Note: the PDK is modified. The flow below ran on IHP SG13G2 with a modified .lib file, in which the cells' delays, pin capacitances and power were randomly rescaled. The results are therefore not those of the original IHP SG13G2. The other PDK files (.lef, .gds, wire RC) are unchanged.

`src/rtl/add8_pkg.sv`:
```
// add8_pkg: shared definitions for the bit-serial adder add8_seq.
//   ADD8_WIDTH   default operand/result width
//   add8_state_e controller state encoding (IDLE=1'b0, RUN=1'b1)
package add8_pkg;

  localparam int ADD8_WIDTH = 8;

  typedef enum logic {
    IDLE = 1'b0,
    RUN  = 1'b1
  } add8_state_e;

endpackage

```
`src/rtl/add8_seq_if.sv`:
```
// add8_seq_if: start/done handshake and operand/result bus of add8_seq.
//   start, a, b, ci   requester -> adder
//   sub               requester -> adder, only when ADD8_SUB_MODE_EN is defined
//   busy, done, s, co adder -> requester
// Modports: master (requester side), slave (adder side).
interface add8_seq_if
  import add8_pkg::*;
#(
  parameter int WIDTH = ADD8_WIDTH
) ();

  logic             start;
  logic [WIDTH-1:0] a;
  logic [WIDTH-1:0] b;
  logic             ci;
`ifdef ADD8_SUB_MODE_EN
  logic             sub;
`endif
  logic             busy;
  logic             done;
  logic [WIDTH-1:0] s;
  logic             co;

`ifdef ADD8_SUB_MODE_EN
  modport master (output start, a, b, ci, sub, input busy, done, s, co);
  modport slave  (input start, a, b, ci, sub, output busy, done, s, co);
`else
  modport master (output start, a, b, ci, input busy, done, s, co);
  modport slave  (input start, a, b, ci, output busy, done, s, co);
`endif

endinterface

```
`src/rtl/add8_seq_fa1.sv`:
```
// fa1: combinational one-bit full adder.
//   a, b, ci  input bits
//   s, co     sum and carry-out
module fa1 (
  input  logic a,
  input  logic b,
  input  logic ci,
  output logic s,
  output logic co
);

  assign s  = a ^ b ^ ci;
  assign co = (a & b) | (ci & (a ^ b));

endmodule

```
`src/rtl/add8_seq.sv`:
```
// add8_seq: bit-serial adder, {co,s} = a + b + ci over WIDTH cycles, LSB first,
// through a single one-bit full adder.
//   clk    rising-edge clock
//   rst_n  synchronous active-low reset
//   bus    add8_seq_if slave: start/a/b/ci(/sub) in, busy/done/s/co out
// Optional feature macro: ADD8_SUB_MODE_EN (adds bus.sub; sub=1 inverts b at capture).
//
// state | meaning
// IDLE  | waiting for start, busy=0
// RUN   | one result bit per edge, busy=1
module add8_seq
  import add8_pkg::*;
#(
  parameter int WIDTH = ADD8_WIDTH
) (
  input  logic       clk,
  input  logic       rst_n,
  add8_seq_if.slave  bus
);

  localparam int CNT_W = (WIDTH > 1) ? $clog2(WIDTH) : 1;
  localparam logic [CNT_W-1:0] CNT_LAST = CNT_W'(WIDTH - 1);

  add8_state_e      state_q;
  logic [CNT_W-1:0] cnt_q;
  logic [WIDTH-1:0] a_sh_q;
  logic [WIDTH-1:0] b_sh_q;
  logic [WIDTH-1:0] res_q;
  logic [WIDTH-1:0] res_d;
  logic [WIDTH-1:0] b_cap_d;
  logic             c_q;
  logic             busy_q;
  logic             done_q;
  logic [WIDTH-1:0] s_q;
  logic             co_q;
  logic             fa_s;
  logic             fa_co;

  fa1 u_fa1 (
    .a  (a_sh_q[0]),
    .b  (b_sh_q[0]),
    .ci (c_q),
    .s  (fa_s),
    .co (fa_co)
  );

  // Sum bits enter at the MSB so after WIDTH shifts bit 0 sits at the LSB.
  assign res_d = {fa_s, res_q[WIDTH-1:1]};

`ifdef ADD8_SUB_MODE_EN
  assign b_cap_d = bus.sub ? ~bus.b : bus.b;
`else
  assign b_cap_d = bus.b;
`endif

  always_ff @(posedge clk) begin
    if (!rst_n) begin
      state_q <= IDLE;
      cnt_q   <= '0;
      a_sh_q  <= '0;
      b_sh_q  <= '0;
      res_q   <= '0;
      c_q     <= 1'b0;
      busy_q  <= 1'b0;
      done_q  <= 1'b0;
      s_q     <= '0;
      co_q    <= 1'b0;
    end else begin
      done_q <= 1'b0;
      case (state_q)
        IDLE: begin
          if (bus.start) begin
            a_sh_q  <= bus.a;
            b_sh_q  <= b_cap_d;
            c_q     <= bus.ci;
            cnt_q   <= '0;
            busy_q  <= 1'b1;
            state_q <= RUN;
          end
        end
        RUN: begin
          a_sh_q <= a_sh_q >> 1;
          b_sh_q <= b_sh_q >> 1;
          c_q    <= fa_co;
          res_q  <= res_d;
          cnt_q  <= cnt_q + CNT_W'(1);
          if (cnt_q == CNT_LAST) begin
            s_q     <= res_d;
            co_q    <= fa_co;
            done_q  <= 1'b1;
            busy_q  <= 1'b0;
            state_q <= IDLE;
          end
        end
        default: state_q <= IDLE;
      endcase
    end
  end

  assign bus.busy = busy_q;
  assign bus.done = done_q;
  assign bus.s    = s_q;
  assign bus.co   = co_q;

endmodule

```
`src/flat_wrapper.sv`:
```
// flat-port wrapper written by rule: the top's interface ports become plain ports
module add8_seq_flat import add8_pkg::*;
#(
  parameter int WIDTH = ADD8_WIDTH
)
  (clk, rst_n, bus_start, bus_a, bus_b, bus_ci, bus_busy, bus_done, bus_s, bus_co);
  add8_seq_if #(.WIDTH(WIDTH)) bus_i ();
  input  logic clk;
  input  logic rst_n;
  input wire logic [$bits(bus_i.start)-1:0] bus_start;
  input wire logic [$bits(bus_i.a)-1:0] bus_a;
  input wire logic [$bits(bus_i.b)-1:0] bus_b;
  input wire logic [$bits(bus_i.ci)-1:0] bus_ci;
  output wire logic [$bits(bus_i.busy)-1:0] bus_busy;
  output wire logic [$bits(bus_i.done)-1:0] bus_done;
  output wire logic [$bits(bus_i.s)-1:0] bus_s;
  output wire logic [$bits(bus_i.co)-1:0] bus_co;
  assign bus_i.start = bus_start;
  assign bus_i.a = bus_a;
  assign bus_i.b = bus_b;
  assign bus_i.ci = bus_ci;
  assign bus_busy = bus_i.busy;
  assign bus_done = bus_i.done;
  assign bus_s = bus_i.s;
  assign bus_co = bus_i.co;
  add8_seq #(.WIDTH(WIDTH)) u_core (.clk(clk), .rst_n(rst_n), .bus(bus_i));
endmodule
```
`config.mk`:
```
export PLATFORM = ihp-sg13g2
export DESIGN_NAME = add8_seq_flat
export DESIGN_NICKNAME = d
export VERILOG_FILES = /design/src/rtl/add8_pkg.sv /design/src/rtl/add8_seq_if.sv /design/src/rtl/add8_seq_fa1.sv /design/src/rtl/add8_seq.sv /design/src/flat_wrapper.sv
export SDC_FILE = /design/constraint.sdc
export NUM_CORES = 1
export LEC_CHECK = 0
export BUFFER_PORTS_ARGS = -buffer_cell sg13g2_buf_2
export CAP_MARGIN = 10
export CORE_AREA = 25 25 133 136
export CTS_CLUSTER_SIZE = 6
export DETAILED_ROUTE_END_ITERATION = 16
export DIE_AREA = 0 0 158 161
export LIB_FILES = /design/modified/sg13g2_stdcell_typ_1p20V_25C.lib
export SYNTH_ARGS = -nofsm -noshare
export SYNTH_HDL_FRONTEND = slang
export SYNTH_HIERARCHICAL = 1
export SYNTH_SLANG_ARGS = --single-unit
export TNS_END_PERCENT = 1
```
`constraint.sdc`:
```
create_clock -name clk -period 2.9 [get_ports clk]
set_input_delay 0.29 -clock clk [delete_from_list [all_inputs] [get_ports clk]]
set_output_delay 0.29 -clock clk [all_outputs]
set_load 0.005 [all_outputs]
```
`ihp-sg13g2_excerpts/config.mk`:
```
# From ihp-sg13g2/config.mk (excerpt)
# A value set with ?= is a default, which the design's own settings replace.
export DONT_USE_CELLS += \
sg13g2_lgcp_1 \
sg13g2_sighold \
sg13g2_slgcp_1 \
sg13g2_dfrbp_2
export MIN_ROUTING_LAYER    ?= Metal2
export MAX_ROUTING_LAYER    ?= Metal5
```
`ihp-sg13g2_excerpts/tech.lef`:
```
# From ihp-sg13g2/lef/sg13g2_tech.lef (excerpt)
LAYER Metal1
  TYPE ROUTING ;
  DIRECTION HORIZONTAL ;
  PITCH 0.42 ;
  WIDTH 0.16 ;
END Metal1
LAYER Metal2
  TYPE ROUTING ;
  DIRECTION VERTICAL ;
  PITCH 0.48 ;
  WIDTH 0.20 ;
END Metal2
LAYER Metal3
  TYPE ROUTING ;
  DIRECTION HORIZONTAL ;
  PITCH 0.42 ;
  WIDTH 0.20 ;
END Metal3
LAYER Metal4
  TYPE ROUTING ;
  DIRECTION VERTICAL ;
  PITCH 0.48 ;
  WIDTH 0.20 ;
END Metal4
LAYER Metal5
  TYPE ROUTING ;
  DIRECTION HORIZONTAL ;
  PITCH 0.42 ;
  WIDTH 0.20 ;
END Metal5
# From ihp-sg13g2/lef/sg13g2_stdcell.lef (excerpt)
SITE CoreSite
  CLASS CORE ;
  SIZE 0.48 BY 3.78 ;
END CoreSite
```
`ihp-sg13g2_excerpts/setRC.tcl`:
```
# From ihp-sg13g2/setRC.tcl (excerpt)
# Resistance in kohm and capacitance in pF, per um of wire. Final timing uses extracted values instead.
set_layer_rc -layer Metal2 -resistance 2.53519E-03 -capacitance 1.69121E-04
set_layer_rc -layer Metal3 -resistance 1.54329E-03 -capacitance 1.82832E-04
set_layer_rc -layer Metal4 -resistance 6.31424E-04 -capacitance 1.66454E-04
set_layer_rc -layer Metal5 -resistance 6.84051E-04 -capacitance 8.57431E-05
set_wire_rc -signal -resistance 2.07259E-03 -capacitance 1.73072E-04
set_wire_rc -clock -resistance 2.48603E-03 -capacitance 1.44812E-04
```
`ihp-sg13g2_excerpts/modified/cells.lib`:
```
/* Modified .lib (not the original IHP SG13G2 values) */
/* Excerpt of the modified library that the flow read. Cells: for some kinds of gate, the type with
   the most instances after synthesis. It also covers part of the worst setup path after layout.
   Delay tables are given for some arcs of that path, cut to the rows and columns near its slews and
   loads. The other tables are samples, cut to their first index points. Everything else is left
   out. */
/* /design/modified/sg13g2_stdcell_typ_1p20V_25C.lib (modified) */
library (sg13g2_stdcell_typ_1p20V_25C) {
  delay_model : table_lookup;
  capacitive_load_unit (1,pf);
  leakage_power_unit : "1pW";
  time_unit : "1ns";
  voltage_unit : "1V";
  nom_voltage : 1.2;
  power_lut_template (POWER_7x7ds1) {
    variable_1 : input_transition_time;
    variable_2 : total_output_net_capacitance;
  }
  lu_table_template (TIMING_DELAY_7x7ds1) {
    variable_1 : input_net_transition;
    variable_2 : total_output_net_capacitance;
  }
  power_lut_template (passive_POWER_7x1ds1) {
    variable_1 : input_transition_time;
  }
  cell (sg13g2_a21oi_1) {
    area : 9.072;
    cell_leakage_power : 139.662;
    pin (Y) {
      direction : "output";
      function : "!((A1*A2)+B1)";
      timing () {
        related_pin : "A1";
        timing_sense : negative_unate;
        timing_type : combinational;
        cell_rise (TIMING_DELAY_7x7ds1) {
          index_1 ("0.0186, 0.0966");
          index_2 ("0.001, 0.0234");
          values ( \
            "0.0501939, 0.191212", \
            "0.0777331, 0.225943" \
          );
        }
      }
    }
    pin (A1) {
      direction : "input";
      capacitance : 0.00310434;
    }
    pin (A2) {
      direction : "input";
      capacitance : 0.00314097;
    }
    pin (B1) {
      direction : "input";
      capacitance : 0.00296464;
    }
  }
  cell (sg13g2_buf_1) {
    area : 7.2576;
    cell_leakage_power : 110.317;
    pin (X) {
      direction : "output";
      function : "A";
      timing () {
        related_pin : "A";
        timing_sense : positive_unate;
        timing_type : combinational;
        cell_fall (TIMING_DELAY_7x7ds1) {
          index_1 ("0.0186, 0.0966");
          index_2 ("0.039, 0.0648");
          values ( \
            "0.124213, 0.174146", \
            "0.154064, 0.204037" \
          );
        }
      }
    }
    pin (A) {
      direction : "input";
      capacitance : 0.00242183;
    }
  }
  cell (sg13g2_dfrbpq_1) {
    area : 48.9888;
    cell_leakage_power : 581.988;
    pin (Q) {
      direction : "output";
      function : "IQ";
      timing () {
        related_pin : "CLK";
        timing_sense : non_unate;
        timing_type : rising_edge;
        cell_rise (TIMING_DELAY_7x7ds1) {
          index_1 ("0.0186, 0.0966");
          index_2 ("0.001, 0.0234");
          values ( \
            "0.196953, 0.279161", \
            "0.244293, 0.327225" \
          );
        }
      }
    }
    pin (CLK) {
      direction : "input";
      capacitance : 0.00254811;
      internal_power () {
        rise_power (passive_POWER_7x1ds1) {
          index_1 ("0.0186, 0.0966, 0.174");
          values ( \
            "0.0130352, 0.0125794, 0.0126105" \
          );
        }
      }
    }
    pin (D) {
      direction : "input";
      capacitance : 0.00130605;
    }
    pin (RESET_B) {
      direction : "input";
      capacitance : 0.00467973;
    }
    ff (IQ,IQN) {
      clear : "RESET_B'";
      clocked_on : "CLK";
      next_state : "D";
    }
  }
  cell (sg13g2_inv_1) {
    area : 5.4432;
    cell_leakage_power : 66.7834;
    pin (Y) {
      direction : "output";
      function : "!(A)";
      timing () {
        related_pin : "A";
        timing_sense : negative_unate;
        timing_type : combinational;
        cell_rise (TIMING_DELAY_7x7ds1) {
          index_1 ("0.0186, 0.0966");
          index_2 ("0.001, 0.0234, 0.039");
          values ( \
            "0.027968, 0.11546, 0.174266", \
            "0.0541734, 0.173235, 0.234385" \
          );
        }
      }
    }
    pin (A) {
      direction : "input";
      capacitance : 0.00286745;
    }
  }
  cell (sg13g2_mux2_1) {
    area : 18.144;
    cell_leakage_power : 192.144;
    pin (X) {
      direction : "output";
      function : "(!S*A0)+(S*A1)";
      timing () {
        related_pin : "A0";
        timing_sense : positive_unate;
        timing_type : combinational;
        cell_rise (TIMING_DELAY_7x7ds1) {
          index_1 ("0.0186, 0.0966, 0.174");
          index_2 ("0.001, 0.0234");
          values ( \
            "0.126753, 0.240055", \
            "0.18373, 0.297566", \
            "0.222503, 0.337772" \
          );
        }
      }
      internal_power () {
        related_pin : "S";
        rise_power (POWER_7x7ds1) {
          index_1 ("0.0186, 0.0966");
          index_2 ("0.001, 0.0234");
          values ( \
            "0.00816909, 0.00851163", \
            "0.00808689, 0.00841206" \
          );
        }
      }
    }
    pin (A0) {
      direction : "input";
      capacitance : 0.00339227;
    }
    pin (A1) {
      direction : "input";
      capacitance : 0.00351922;
    }
    pin (S) {
      direction : "input";
      capacitance : 0.00616138;
    }
  }
  cell (sg13g2_nand2_1) {
    area : 7.2576;
    cell_leakage_power : 56.0595;
    pin (Y) {
      direction : "output";
      function : "!(A*B)";
      internal_power () {
        related_pin : "B";
        rise_power (POWER_7x7ds1) {
          index_1 ("0.0186, 0.0966");
          index_2 ("0.001, 0.0234");
          values ( \
            "0.00260868, 0.00280599", \
            "0.00240467, 0.00262394" \
          );
        }
      }
    }
    pin (A) {
      direction : "input";
      capacitance : 0.0026262;
    }
    pin (B) {
      direction : "input";
      capacitance : 0.00271009;
    }
  }
  cell (sg13g2_nand4_1) {
    area : 10.8864;
    pin (Y) {
      direction : "output";
      function : "!(A*B*C*D)";
      timing () {
        related_pin : "D";
        timing_sense : negative_unate;
        timing_type : combinational;
        cell_fall (TIMING_DELAY_7x7ds1) {
          index_1 ("0.0966, 0.174, 0.3294");
          index_2 ("0.001, 0.0234");
          values ( \
            "0.124025, 0.330583", \
            "0.14421, 0.357317", \
            "0.173839, 0.403577" \
          );
        }
      }
    }
    pin (A) {
      direction : "input";
      capacitance : 0.00261264;
    }
    pin (B) {
      direction : "input";
      capacitance : 0.00273941;
    }
    pin (C) {
      direction : "input";
      capacitance : 0.00275645;
    }
    pin (D) {
      direction : "input";
      capacitance : 0.0027294;
    }
  }
  cell (sg13g2_nor2_1) {
    area : 7.2576;
    cell_leakage_power : 116.922;
    pin (Y) {
      direction : "output";
      function : "!(A+B)";
      timing () {
        related_pin : "A";
        timing_sense : negative_unate;
        timing_type : combinational;
        cell_rise (TIMING_DELAY_7x7ds1) {
          index_1 ("0.0186, 0.0966, 0.174");
          index_2 ("0.001, 0.0234, 0.039");
          values ( \
            "0.0608245, 0.25073, 0.380909", \
            "0.0951354, 0.295858, 0.426475", \
            "0.113779, 0.335234, 0.467518" \
          );
        }
      }
    }
    pin (A) {
      direction : "input";
      capacitance : 0.00374004;
    }
    pin (B) {
      direction : "input";
      capacitance : 0.00359044;
    }
  }
  cell (sg13g2_o21ai_1) {
    area : 9.072;
    cell_leakage_power : 165.898;
    pin (Y) {
      direction : "output";
      function : "!((A1+A2)*B1)";
      timing () {
        related_pin : "A2";
        timing_sense : negative_unate;
        timing_type : combinational;
        cell_rise (TIMING_DELAY_7x7ds1) {
          index_1 ("0.0966, 0.174, 0.3294");
          index_2 ("0.001, 0.0234");
          values ( \
            "0.106356, 0.30491", \
            "0.131336, 0.347022", \
            "0.167374, 0.425305" \
          );
        }
      }
    }
    pin (A1) {
      direction : "input";
      capacitance : 0.003911;
    }
    pin (A2) {
      direction : "input";
      capacitance : 0.0038751;
    }
    pin (B1) {
      direction : "input";
      capacitance : 0.00372317;
    }
  }
  cell (sg13g2_or2_1) {
    area : 9.072;
    cell_leakage_power : 130.98;
    pin (X) {
      direction : "output";
      function : "(A+B)";
      timing () {
        related_pin : "B";
        timing_sense : positive_unate;
        timing_type : combinational;
        cell_fall (TIMING_DELAY_7x7ds1) {
          index_1 ("0.0966, 0.174, 0.3294");
          index_2 ("0.001, 0.0234");
          values ( \
            "0.165168, 0.257069", \
            "0.196903, 0.290926", \
            "0.243197, 0.341446" \
          );
        }
      }
    }
    pin (A) {
      direction : "input";
      capacitance : 0.0029625;
    }
    pin (B) {
      direction : "input";
      capacitance : 0.00275654;
    }
  }
  cell (sg13g2_tiehi) {
    area : 7.2576;
    cell_leakage_power : 54.0015;
    pin (L_HI) {
      direction : "output";
      function : "1";
    }
  }
  cell (sg13g2_xnor2_1) {
    area : 14.5152;
    cell_leakage_power : 222.034;
    pin (Y) {
      direction : "output";
      function : "!(A^B)";
      timing () {
        related_pin : "A";
        timing_sense : non_unate;
        timing_type : combinational;
        cell_rise (TIMING_DELAY_7x7ds1) {
          index_1 ("0.0186, 0.0966");
          index_2 ("0.001, 0.0234");
          values ( \
            "0.0603797, 0.206921", \
            "0.090951, 0.242627" \
          );
        }
      }
    }
    pin (A) {
      direction : "input";
      capacitance : 0.0069148;
    }
    pin (B) {
      direction : "input";
      capacitance : 0.00625862;
    }
  }
}
```
# results with the modified .lib
; ---- Word level (Yosys, flattened, before mapping)
; Cells that the tools add are included.
; W data, S select, Z words.
[totals]
regBits = 40
word_cells = 38
[classes]
n_addsub = 1
n_eq_ne = 3
mux = 15
bitwise_logic = 6
n_reduce_logical = 3
[ops]
columns = op, n
row1 = $pmux W8 S2, 2
row2 = $mux W8, 2
row3 = $mux W1, 6
row4 = $pmux W1 S2, 3
row5 = $pmux W3 S2, 1
row6 = $reduce_and A2 Y1, 3
row7 = $ne A2 B2 Y1 const B, 2
row8 = $add A3 B1 Y3 const B, 1
row9 = $eq A3 B3 Y1 const B, 1
row10 = $mux W3, 1
row11 = $and A1 B1 Y1, 2
row12 = $xor A1 B1 Y1, 2
row13 = $not A1 Y1, 1
row14 = $or A1 B1 Y1, 1

; ---- Depth between registers and ports, before layout
[logic_depth]
word_depth = 4
depth_mapped = 5
depth_no_buf = 4

; ---- Cells and area by module
; Netlist, hierarchy kept.
[by_module_without_submodules]
columns = mod, n_inst, cells_per_inst, area_per_inst_um2, seq_area_each_um2
row1 = add8_seq, 1, 190, 3322.2, 1910.6
row2 = fa1, 1, 5, 52.6, 0.0

; ---- Worst setup path after synthesis
; OpenSTA, ideal clock, no wires.
[synth_path]
path_kind = input -> register
startpoint = input port bus_start
endpoint = register u_core.a_sh_q[1]
arrival_ns = 0.779
required_time_ns = 2.741
path_slack_ns = 1.962
path_stages = 5
path_buffers = 2
path_cell_list = buf_8 > buf_8 > mux2_1 > nand2_1 > a21oi_1
[synth_between]
elab_chain_cells = 1
[synth_rtl]
columns = element, line
row1 = "start, declared", flat_wrapper.sv:10  ; input wire logic [$bits(bus_i.start)-1:0] bus_start;
row2 = $ne A2 B2 Y1 (no source line), n/a
row3 = "end signal, assigned", add8_seq.sv:73  ; a_sh_q <= bus.a;
row4 = "end signal, assigned", add8_seq.sv:82  ; a_sh_q <= a_sh_q >> 1;
row5 = "end, declared", add8_seq.sv:26  ; logic [WIDTH-1:0] a_sh_q;
; No other way between the ends.
; A chain may end at the register's enable or synchronous reset.

; ---- Final worst setup path
[layout_path]
startpoint = register u_core.cnt_q[0]
endpoint = register u_core.s_q[2] (netlist: u_core/bus.s[2])
[layout_between]
elab_chain_cells = 2
[layout_rtl]
columns = element, line
row1 = "start, declared", add8_seq.sv:25  ; logic [CNT_W-1:0] cnt_q;
row2 = "start signal, assigned", add8_seq.sv:86  ; cnt_q <= cnt_q + CNT_W'(1);
row3 = $eq A3 B3 Y1, add8_seq.sv:87  ; if (cnt_q == CNT_LAST) begin
row4 = $reduce_and A2 Y1 (no source line), n/a
row5 = "end signal, assigned", add8_seq.sv:88  ; s_q <= res_d;
row6 = "end, declared", add8_seq.sv:34  ; logic [WIDTH-1:0] s_q;
; No other way between the ends.

; ---- Cells and area after synthesis, for the excerpt's cell types
[synth_cell_usage]
columns = cell, n, area_um2
row1 = nand2_1, 53, 384.7
row2 = dfrbpq_1, 39, 1910.6
row3 = a21oi_1, 30, 272.2
row4 = mux2_1, 16, 290.3
row5 = inv_1, 12, 65.3
row6 = o21ai_1, 9, 81.6
row7 = buf_1, 8, 58.1
row8 = nor2_1, 3, 21.8
row9 = xnor2_1, 2, 29.0
row10 = nand4_1, 1, 10.9
row11 = or2_1, 1, 9.1
row12 = tiehi, 1, 7.3
row13 = types not in the excerpt (6), 20, 234.1
row14 = all cells, 195, 3374.8

; ---- Cell delays on the worst setup path of the routed design
; With extracted wires. A load is pins plus wire; the timer also models wire resistance, so a delay can differ from the table's value at that load.
[layout_path_start]
path_kind = register -> register
launch_clk_at_ns = 0.1912
[layout_path_arcs]
columns = cell, arc, edges, input_wire_delay_ns, input_slew_ns, fanout, load_pF, cell_delay_ns
row1 = dfrbpq_1, CLK->Q, rise->rise, 0.0000, 0.0337, 5, 0.0234, 0.2883
row2 = nand4_1, D->Y, rise->fall, 0.0001, 0.1271, 4, 0.0168, 0.2797
row3 = or2_1, B->X, fall->fall, 0.0002, 0.2442, 3, 0.0153, 0.2790
row4 = buf_1, A->X, fall->fall, 0.0002, 0.0953, 8, 0.0423, 0.1595
row5 = o21ai_1, A2->Y, fall->rise, 0.0008, 0.1183, 1, 0.0029, 0.1304
[layout_path_end]
arrival_ns = 1.3293
required_time_ns = 2.9207
path_slack_ns = 1.5914

# results with the modified .lib
==> results by group <==
Layout
  • Sequential cell area: 1910 um2
  • Core occupancy in the finished layout: 35.5%
  • Fraction of layout cells with a size suffix above 1: 14.8%
  • Fillers: 769
  • Area growth syn-to-layout: 19.6%
  • Final instance area: 4040 um2
  • NumNets Final: 298
  • Area taken by multi-input logic gates: 1240 um2
  • Antenna Cells: 0

Pwr
  • Reg power frac: 74.1%
  • Combinational fraction of design power: 5.8%
  • Clock share of power: 20.0%
  • Leak: 439 nW
  • Net Sw Frac: 13.2%
  • P_int: 1.04 mW
  • Net Switching: 0.159 mW
  • Power Density: 298 nW/um2
  • Worst VDD drop: 2.22 mV

Flow run
  • Max-cap violation count: 0

Timing
  • Slew Limit Headroom: 90.3%
  • Max frequency: 764 MHz
  • RSZ-0062 raised after global routing: no
  • Final Slew Violations: 0
  • Period utilization: 45.1%
  • Final Critical Period: 1.31 ns
  • Skew final: 0.00341 ns
  • Max-fanout violation count: 0
  • Final Hold Viols: 0
  • Final setup violation count: 0
  • Worst-margin pin slew: 0.244 ns
  • Setup TNS: 0 ns

Floorplan
  • Row count: 28
  • Core area: 11,400 um2
  • Initial Utilization: 29.7%
  • I/O Pins: 31
  • Die Width: 158 um
  • Tap cells: 0
  • Full die area: 25,400 um2
  • Die Ht: 161 um

Synth
  • Compound-Gate Fraction of Synth Area: 10.5%
  • Post-synthesis xor/xnor area fraction: 1.29%
  • Combinational family with the most area after synthesis: simple AND/OR/NAND/NOR gates
  • Synth unique cells: 18
  • FF+latch count, synth: 39
  • Synthesized area: 3370 um2
  • YS warnings: 5
  • Yosys top cell area share: 56.6%
  • Multiplexer share of the synthesized area: 8.60%
  • Largest cells by area after synthesis: dfrbpq_1, nand2_1, mux2_1
  • Synth Area per Inst: 17.3 um2
  • Simple-gate portion of the synthesized area: 16.4%
  • Register area share after synthesis: 56.6%
  • Cells after Synth: 195
  • Largest area contributor in the netlist: dfrbpq_1

CTS
  • Clock sinks: 39
  • Worst skew pair latency: 0.19 ns
  • Htree depth: 3
  • Post-CTS sizing: 0
  • Clock-pin slew on the worst setup and hold paths: 0.04 ns
  • Clock root buffer: buf_4
  • # Post-CTS Setup Buffers: 0
  • Num CTS Buffers: 9
  • Number of hold buffers added after CTS: 0
  • CTS tree: built
  • Clock buffer depth: 2

Setup path
  • Setup crit end kind: register
  • Critical Path AT: 1.33 ns
  • Critical path fanouts, max: 8
  • Startpoint Class: register
  • Kind of critical path: register to register
  • Worst endpoint required time: 2.92 ns
  • R2r worst-path depth: 4

Run status
  • Status: complete, no violations

Global route
  • GRT Util Overall: 3.35%
  • Initial antenna violation count: 0
  • First-pass GRT wire length: 9270 um
  • Vias in the first global route: 1,453
  • Largest net degree at the start of global routing: 9
  • Global route overflow: 0

Place
  • Detailed Place HPWL: 4720 um
  • Area after DPL: 3900 um2
  • IO buf count: 30
  • Routability congestion estimate: 0.462

Route
  • Metal3 WL post-DR: 2590 um
  • DRT antenna net count: 0
  • Routed length per instance: 21.5 um
  • Top Metal Used: Metal4
  • DR vias: 1,379
  • Drt pass-1 iters: 3
  • Drt via density: 4.98
  • DRC viols: 0
  • WL final: 5960 um
  • Metal2 Wirelength: 3370 um
  • Metal4 wire length: 2 um
  • Starting DRT DRC Count: 49

Min path
  • Hold Path Class: input port to register
  • Hold Path Stages: 3
[flip-flops by register name (all words and copies together), names as in the netlist]
| name | count |
|---|---|
| u_core/a_sh_q | 8 |
| u_core/b_sh_q | 8 |
| u_core/bus.s | 8 |
| u_core/res_q | 7 |
| u_core/cnt_q | 3 |
| u_core/bus.busy | 1 |
| u_core/bus.co | 1 |
| u_core/bus.done | 1 |
| u_core/c_q | 1 |
| u_core/state_q | 1 |
[power by group through the flow]
stage               registers [mW]  logic [mW]  clock network [mW]
CTS                          0.892      0.0704               0.248
detailed placement           0.901      0.0701                   0
global placement             0.900      0.0688                   0
finish                       0.892      0.0704               0.241
floorplan                    0.898      0.0526                   0
global route                 0.893      0.0794               0.269
[cell usage after synthesis]
library cell,instances
o21ai_1,9
nor2_1,3
buf_8,3
nand4_1,1
buf_4,1
inv_1,12
xor2_1,1
a21oi_1,30
nand2_1,53
mux2_1,16
nand3_1,12
tiehi,1
xnor2_1,2
dfrbpq_1,39
nand2b_1,2
buf_1,8
or2_1,1
inv_2,1
[path summary, 6_finish.rpt]
| kind | startpoint | to | slack [ns] |
|---|---|---|---|
| worst min-delay path | bus_a[7] | u_core/a_sh_q[7] | 0.28 |
| worst min register to register | u_core/bus.s[1] | u_core/bus.s[1] | 0.36 |
| worst max register to register | u_core/cnt_q[0] | u_core/bus.s[2] | 1.59 |
| worst max-delay path | u_core/cnt_q[0] | u_core/bus.s[2] | 1.59 |
[cells in the final DEF, fill, tap and decap left out]
master	netlist	routed
nand2_1	53	53
dfrbpq_1	39	39
tiehi	1	39
buf_2	0	31
a21oi_1	30	30
mux2_1	16	16
buf_1	8	16
inv_1	12	12
nand3_1	12	12
buf_4	1	9
o21ai_1	9	9
nor2_1	3	3
nand2b_1	2	2
xnor2_1	2	2
inv_2	1	1
nand4_1	1	1
or2_1	1	1
xor2_1	1	1
[cell families after synthesis]
kind of cell           after synthesis
AO/OA/AOI/OAI                       39
other                                1
multiplexers                        16
XOR/XNOR                             3
AND/OR/NAND/NOR                     72
buffers and inverters               25
flip-flops                          39
[cell type report]
type / count / share of cell area (%)
clock buffers: 10 / 3.46
inverters: 13 / 1.80
multi-input cells: 130 / 30.8
flip-flops and latches: 39 / 47.3
tie cells: 39 / 7.01
repair buffers: 46 / 9.62
[per-stage QoR]
stage          instances  hold WS [ns]  power [mW]  worst slack [ns]
2_1_floorplan        233         0.335       0.951              1.96
3_3_place_gp         267         0.350       0.969              1.66
3_5_place_dp         267         0.356       0.971              1.62
4_1_cts              277         0.280        1.21              1.60
5_1_grt              277         0.273        1.24              1.48
6_report             277         0.283        1.20              1.59
[per-layer routing]
layer	up-vias	track usage, %
Metal5	-	0
Metal4	0	0
Metal3	2	5.64
Metal2	582	7.97
Metal1	795	-
[worst max-delay path, stage by stage (launching register included)]
cell and delay (ns):
dfrbpq_1 0.29, nand4_1 0.28, or2_1 0.28, buf_1 0.16, o21ai_1 0.13
Power figures use the tool's default switching activity.
